### src/rtl/lsu_pkg.sv
// Shared types and constants for the load/store unit.
// Access sizes follow instruction bits [14:12].
package lsu_pkg;

  typedef enum logic [1:0] {
    S_IDLE,
    S_REQ,
    S_DONE
  } state_t;

  localparam logic [2:0] F3_B  = 3'b000;
  localparam logic [2:0] F3_H  = 3'b001;
  localparam logic [2:0] F3_W  = 3'b010;
  localparam logic [2:0] F3_BU = 3'b100;
  localparam logic [2:0] F3_HU = 3'b101;

  localparam logic [3:0] BE_B   = 4'b0001;
  localparam logic [3:0] BE_HLO = 4'b0011;
  localparam logic [3:0] BE_HHI = 4'b1100;
  localparam logic [3:0] BE_W   = 4'b1111;

endpackage

### src/rtl/lsu_align.sv
// Lane steering: store byte enables / replication and
// load lane selection with sign or zero extension.
module lsu_align
  import lsu_pkg::*;
(
  input  logic [2:0]  st_funct3,
  input  logic [1:0]  st_lane,
  input  logic [31:0] wdata,
  output logic [3:0]  be,
  output logic [31:0] wdata_rep,
  output logic        illegal,
  input  logic [2:0]  ld_funct3,
  input  logic [1:0]  ld_lane,
  input  logic [31:0] rdata,
  output logic [31:0] ldata
);

  logic [7:0]  lb;
  logic [15:0] lh;

  always_comb begin
    be        = '0;
    wdata_rep = wdata;
    illegal   = 1'b0;
    case (st_funct3)
      F3_B, F3_BU: begin
        be        = BE_B << st_lane;
        wdata_rep = {4{wdata[7:0]}};
      end
      F3_H, F3_HU: begin
        be        = st_lane[1] ? BE_HHI : BE_HLO;
        wdata_rep = {2{wdata[15:0]}};
        illegal   = st_lane[0];
      end
      F3_W: begin
        be      = BE_W;
        illegal = |st_lane;
      end
      default: illegal = 1'b1;
    endcase
  end

  always_comb begin
    lb    = rdata[{ld_lane, 3'b000} +: 8];
    lh    = ld_lane[1] ? rdata[31:16] : rdata[15:0];
    ldata = rdata;
    case (ld_funct3)
      F3_B:    ldata = {{24{lb[7]}}, lb};
      F3_BU:   ldata = {24'b0, lb};
      F3_H:    ldata = {{16{lh[15]}}, lh};
      F3_HU:   ldata = {16'b0, lh};
      default: ldata = rdata;
    endcase
  end

endmodule

### src/rtl/load_store_unit.sv
// Multi-cycle data-memory access controller with
// req/ack handshake, byte enables and a bus timeout.
module load_store_unit
  import lsu_pkg::*;
#(
  parameter int unsigned TIMEOUT = 16
) (
  input  logic        clk,
  input  logic        rst,
  input  logic        mem_read,
  input  logic        mem_write,
  input  logic [2:0]  funct3,
  input  logic [31:0] addr,
  input  logic [31:0] wdata,
  output logic [31:0] load_data,
  output logic        stall,
  output logic        wb_en,
  output logic        err,
  output logic        mem_req,
  output logic        mem_we,
  output logic [31:0] mem_addr,
  output logic [3:0]  mem_be,
  output logic [31:0] mem_wdata,
  input  logic [31:0] mem_rdata,
  input  logic        mem_ack
);

  state_t      state, state_nx;
  logic [7:0]  cnt;
  logic        err_q;
  logic        rd_q;
  logic [2:0]  f3_q;
  logic [1:0]  lane_q;

  logic [3:0]  be_c;
  logic [31:0] wd_c;
  logic [31:0] ld_c;
  logic        ill_c;
  logic        access;
  logic        illegal;
  logic        timeout;

  lsu_align u_align (
    .st_funct3 (funct3),
    .st_lane   (addr[1:0]),
    .wdata     (wdata),
    .be        (be_c),
    .wdata_rep (wd_c),
    .illegal   (ill_c),
    .ld_funct3 (f3_q),
    .ld_lane   (lane_q),
    .rdata     (mem_rdata),
    .ldata     (ld_c)
  );

  assign access  = mem_read | mem_write;
  assign illegal = ill_c | (mem_read & mem_write);
  assign timeout = (cnt == 8'(TIMEOUT - 1));

  always_comb begin
    state_nx = state;
    stall    = 1'b0;
    wb_en    = 1'b0;
    err      = 1'b0;
    case (state)
      S_IDLE: begin
        stall = access;
        if (access)
          state_nx = illegal ? S_DONE : S_REQ;
      end
      S_REQ: begin
        stall = 1'b1;
        if (mem_ack || timeout)
          state_nx = S_DONE;
      end
      S_DONE: begin
        wb_en    = rd_q & ~err_q;
        err      = err_q;
        state_nx = S_IDLE;
      end
      default: state_nx = S_IDLE;
    endcase
  end

  always_ff @(posedge clk or posedge rst) begin
    if (rst) begin
      state     <= S_IDLE;
      cnt       <= '0;
      err_q     <= 1'b0;
      rd_q      <= 1'b0;
      f3_q      <= '0;
      lane_q    <= '0;
      mem_req   <= 1'b0;
      mem_we    <= 1'b0;
      mem_addr  <= '0;
      mem_be    <= '0;
      mem_wdata <= '0;
      load_data <= '0;
    end else begin
      state <= state_nx;
      case (state)
        S_IDLE: begin
          if (access) begin
            rd_q   <= mem_read;
            f3_q   <= funct3;
            lane_q <= addr[1:0];
            err_q  <= illegal;
            cnt    <= '0;
            if (illegal) begin
              if (mem_read)
                load_data <= '0;
            end else begin
              mem_req   <= 1'b1;
              mem_we    <= mem_write;
              mem_addr  <= {addr[31:2], 2'b00};
              mem_be    <= be_c;
              mem_wdata <= wd_c;
            end
          end
        end
        S_REQ: begin
          cnt <= cnt + 8'd1;
          // ack wins over a coincident timeout
          if (mem_ack) begin
            mem_req <= 1'b0;
            mem_we  <= 1'b0;
            if (rd_q)
              load_data <= ld_c;
          end else if (timeout) begin
            mem_req <= 1'b0;
            mem_we  <= 1'b0;
            err_q   <= 1'b1;
            if (rd_q)
              load_data <= '0;
          end
        end
        default: ;
      endcase
    end
  end

endmodule

### config.mk
export PLATFORM = ihp-sg13g2
export DESIGN_NAME = load_store_unit
export DESIGN_NICKNAME = d
export VERILOG_FILES = /design/src/rtl/lsu_pkg.sv /design/src/rtl/lsu_align.sv /design/src/rtl/load_store_unit.sv
export SDC_FILE = /design/constraint.sdc
export NUM_CORES = 1
export LEC_CHECK = 0
export ABC_AREA = 1
export BUFFER_PORTS_ARGS = -buffer_cell sg13g2_buf_2
export CAP_MARGIN = 20
export CORE_MARGIN = 20
export CORE_UTILIZATION = 50
export CTS_CLUSTER_DIAMETER = 150
export DETAILED_ROUTE_END_ITERATION = 7
export PLACE_DENSITY = 0.78
export RECOVER_POWER = 100
export SLEW_MARGIN = 20
export SYNTH_ARGS = -nofsm -noshare
export SYNTH_HDL_FRONTEND = slang
export SYNTH_HIERARCHICAL = 1
export SYNTH_SLANG_ARGS = --single-unit
### constraint.sdc
create_clock -name clk -period 4.6 [get_ports clk]
set_input_delay 0.23 -clock clk [delete_from_list [all_inputs] [get_ports clk]]
set_output_delay 0.23 -clock clk [all_outputs]
set_load 0.01 [all_outputs]
==> results.sh <==
export IMPL_ctsHtreeMaxLevel=5
export IMPL_fmax_ghz=0.507
export IMPL_syn_avg_cell_area_sq_um=14.5
export IMPL_drt_initial_drc_count=273
export IMPL_ys_types=28
export IMPL_ios=209
export IMPL_hold_ws_ps=43.2
export IMPL_start_util_pct=51.4
export IMPL_switching_share_pct=26.0
export IMPL_synth_area_leaders="dfrbpq_1, nand2_1, o21ai_1"
export IMPL_drive_above_1_share_pct=15.3
export IMPL_synth_compound_area_share_pct=9.08
export IMPL_status="finished, violations left"
export IMPL_die_width_um=191
export IMPL_antenna_found_initial=0
export IMPL_ir_drop_v=0.00267
export IMPL_cp_cell_sequence="inv_1, nor2_1, nand3_1, nand2_1, buf_1, buf_1, buf_1, buf_1, buf_1, nand2_1, nand2_1"
export IMPL_slew_violations=0
export IMPL_cts_root_buf="buf_8"
export IMPL_switchingPower_w=0.00118
export IMPL_drcViolationCount=0
export IMPL_p_leak_nw=570
export IMPL_synth_comb_area_leader="simple AND/OR/NAND/NOR gates"
export IMPL_fin_skew_ps=4.92
export IMPL_nWellTaps=0
export IMPL_report_final_hold_viol_count=0
export IMPL_worst_path_largest_cell_delay_ps=280
export IMPL_max_cap_violations=0
export IMPL_end_kind="register"
export IMPL_setup_tns_final_ps=0
export IMPL_die_height_um=191
export IMPL_firstDrtPassIters=5
export IMPL_dieArea_sq_um=36500
export IMPL_vias=5786
export IMPL_power_frac_seq_pct=44.5
export IMPL_wl_metal4_um=671
export IMPL_grt_usage_pct=9.40
export IMPL_power_density_nw_per_um2=314
export IMPL_hpwl_um=21000
export IMPL_synth_cells=787
export IMPL_synthSimpleGateAreaFrac_pct=27.4
export IMPL_crit_type="register to register"
export IMPL_clock_latency_ps=360
export IMPL_post_cts_setup_buffers=0
export IMPL_io_buffer_count=206
export IMPL_grt_pass1_vias=5744
export IMPL_layout_commonest_cell="nand2_1"
export IMPL_post_route_period_util_pct=42.9
export IMPL_syn_cell_area_sq_um=11400
export IMPL_area_growth_pct=26.8
export IMPL_nets=1172
export IMPL_p_int_w=0.00337
export IMPL_layoutNonFillerInstCount=1077
export IMPL_multi_input_area_sq_um=4360
export IMPL_rsz0062_at_grt="no"
export IMPL_core_area_sq_um=22200
export IMPL_cp_slowest_cell="nand3_1"
export IMPL_clockBufferDepth=3
export IMPL_cts_buffers=49
export IMPL_r2r_start="state[0]"
export IMPL_wl_metal3_um=12200
export IMPL_regArea_sq_um=5730
export IMPL_layout_common_cells="nand2_1, buf_1, dfrbpq_1"
export IMPL_routabilityCongestion=0.606
export IMPL_ys_warn_count=4
export IMPL_rrSetupSlack_ps=2630
export IMPL_path_clk_slew_ps=20
export IMPL_diodes=0
export IMPL_grt_max_degree=17
export IMPL_ctsHoldBuffers=0
export IMPL_worst_pin_slew_ps=242
export IMPL_drv_fanout=1
export IMPL_power_frac_comb_pct=24.0
export IMPL_dpl_cell_count=1017
export IMPL_hold_path_class="input port to register"
export IMPL_relSlewSlack_pct=90.4
export IMPL_grt_pass1_wl_um=38700
export IMPL_cts_resized=0
export IMPL_setup_violations=0
export IMPL_final_min_clock_period_ps=1970
export IMPL_worst_endpoint_arrival_ps=2210
export IMPL_wire_per_inst_um=24.0
export IMPL_cts_tree="done"
export IMPL_p_total_w=0.00455
export IMPL_clock_sinks=117
export IMPL_ant_nets=0
export IMPL_cp_start_kind="register"
export IMPL_vias_per_cell=5.37
export IMPL_overflow=0
export IMPL_clkPwrFrac_pct=31.5
export IMPL_routed_wl_um=25900
export IMPL_startpoint="state[0]"
export IMPL_crit_top_cell="buf_1"
export IMPL_fin_util_pct=65.2
export IMPL_path_max_fanout=8
export IMPL_wl_metal2_um=13000
export IMPL_violations="max-fanout violations"
export IMPL_ys_ff_latch=117
export IMPL_fillers=1202
export IMPL_ys_seq_area_share_pct=50.2
export IMPL_synth_xor_xnor_area_share_pct=0
export IMPL_rows=39
export IMPL_yosys_area_top_type="dfrbpq_1"
export IMPL_synth_top_area_share_pct=50.2
export IMPL_hold_start="addr[27]"
export IMPL_crit_required_ps=4840
export IMPL_synth_mux_area_share_pct=2.06
[sequential cells by signal (all words and copies together) (netlist names)]
register / flops
cnt: 8
err_q: 1
f3_q: 3
lane_q: 2
load_data: 32
mem_addr: 30
mem_be: 4
mem_req: 1
mem_wdata: 32
mem_we: 1
rd_q: 1
state: 2
[critical path: cells and delay by family (launching register included)]
kind,cells,cell delay (ps)
buf+inv,6,840
simple gates,5,780
flops,1,230
[metal layers]
layer   part of all wire, %  GRT usage (%)  up-vias
Metal3                   47           15.7      118
Metal1                    -              -     3121
Metal4                  2.6         0.0863        0
Metal2                   50           22.6     2547
Metal5                    0              0        -
[power groups by stage]
stage	Sequential, W	Combinational, W	Clock, W
finish	0.00202	0.00109	0.00143
global route	0.00206	0.00123	0.00150
CTS	0.00203	0.00118	0.00145
detailed placement	0.00204	0.00118	0
global placement	0.00204	0.00115	0
floorplan	0.00207	0.000742	0
[layout make-up]
type,count,area share (%)
clock buffers,49,10.4
clock inverters,11,0.413
inverters,104,3.98
multi-input cells,512,30.1
flip-flops and latches,117,39.6
tie cells,2,0.100
repair buffers,282,15.4
[through the flow]
| stage | setup slack [ps] | cell area, sq um |
|---|---|---|
| floorplan | 2160 | 11400 |
| global placement | 2610 | 13100 |
| detailed placement | 2470 | 13100 |
| CTS | 2750 | 14700 |
| global route | 2390 | 14500 |
| finish | 2630 | 14500 |
[cell usage after synthesis]
master	n
o21ai_1	95
a21oi_1	15
nand2_2	9
nor2_1	25
buf_1	17
buf_16	3
nor2_2	7
tielo	1
nor4_1	2
a21oi_2	2
nand3_1	69
nand2_1	211
inv_4	2
buf_8	8
inv_2	1
buf_2	19
nor3_1	8
buf_4	6
dfrbpq_1	117
nand2b_1	15
mux2_1	13
a22oi_1	1
and3_1	1
nand3b_1	1
nor2b_1	36
nor3_2	1
nor2b_2	1
inv_1	101
[logic make-up (layout without fill, tap and decap cells)]
group,Yosys count,in the layout
AND/OR/NAND/NOR,386,386
multiplexers,13,13
flip-flops,117,117
buffers and inverters,157,446
AO/OA/AOI/OAI,113,113
other,1,2
[worst paths after layout]
kind	endpoint	cells past startpoint
min in group asynchronous	load_data[4]	2
setup reg to reg	load_data[7]	11
setup / recovery	load_data[7]	11
max in group asynchronous	mem_addr[26]	7
hold reg to reg	mem_req	2
hold / removal	mem_addr[27]	3
No activity file was read; power rests on OpenSTA's default activity.
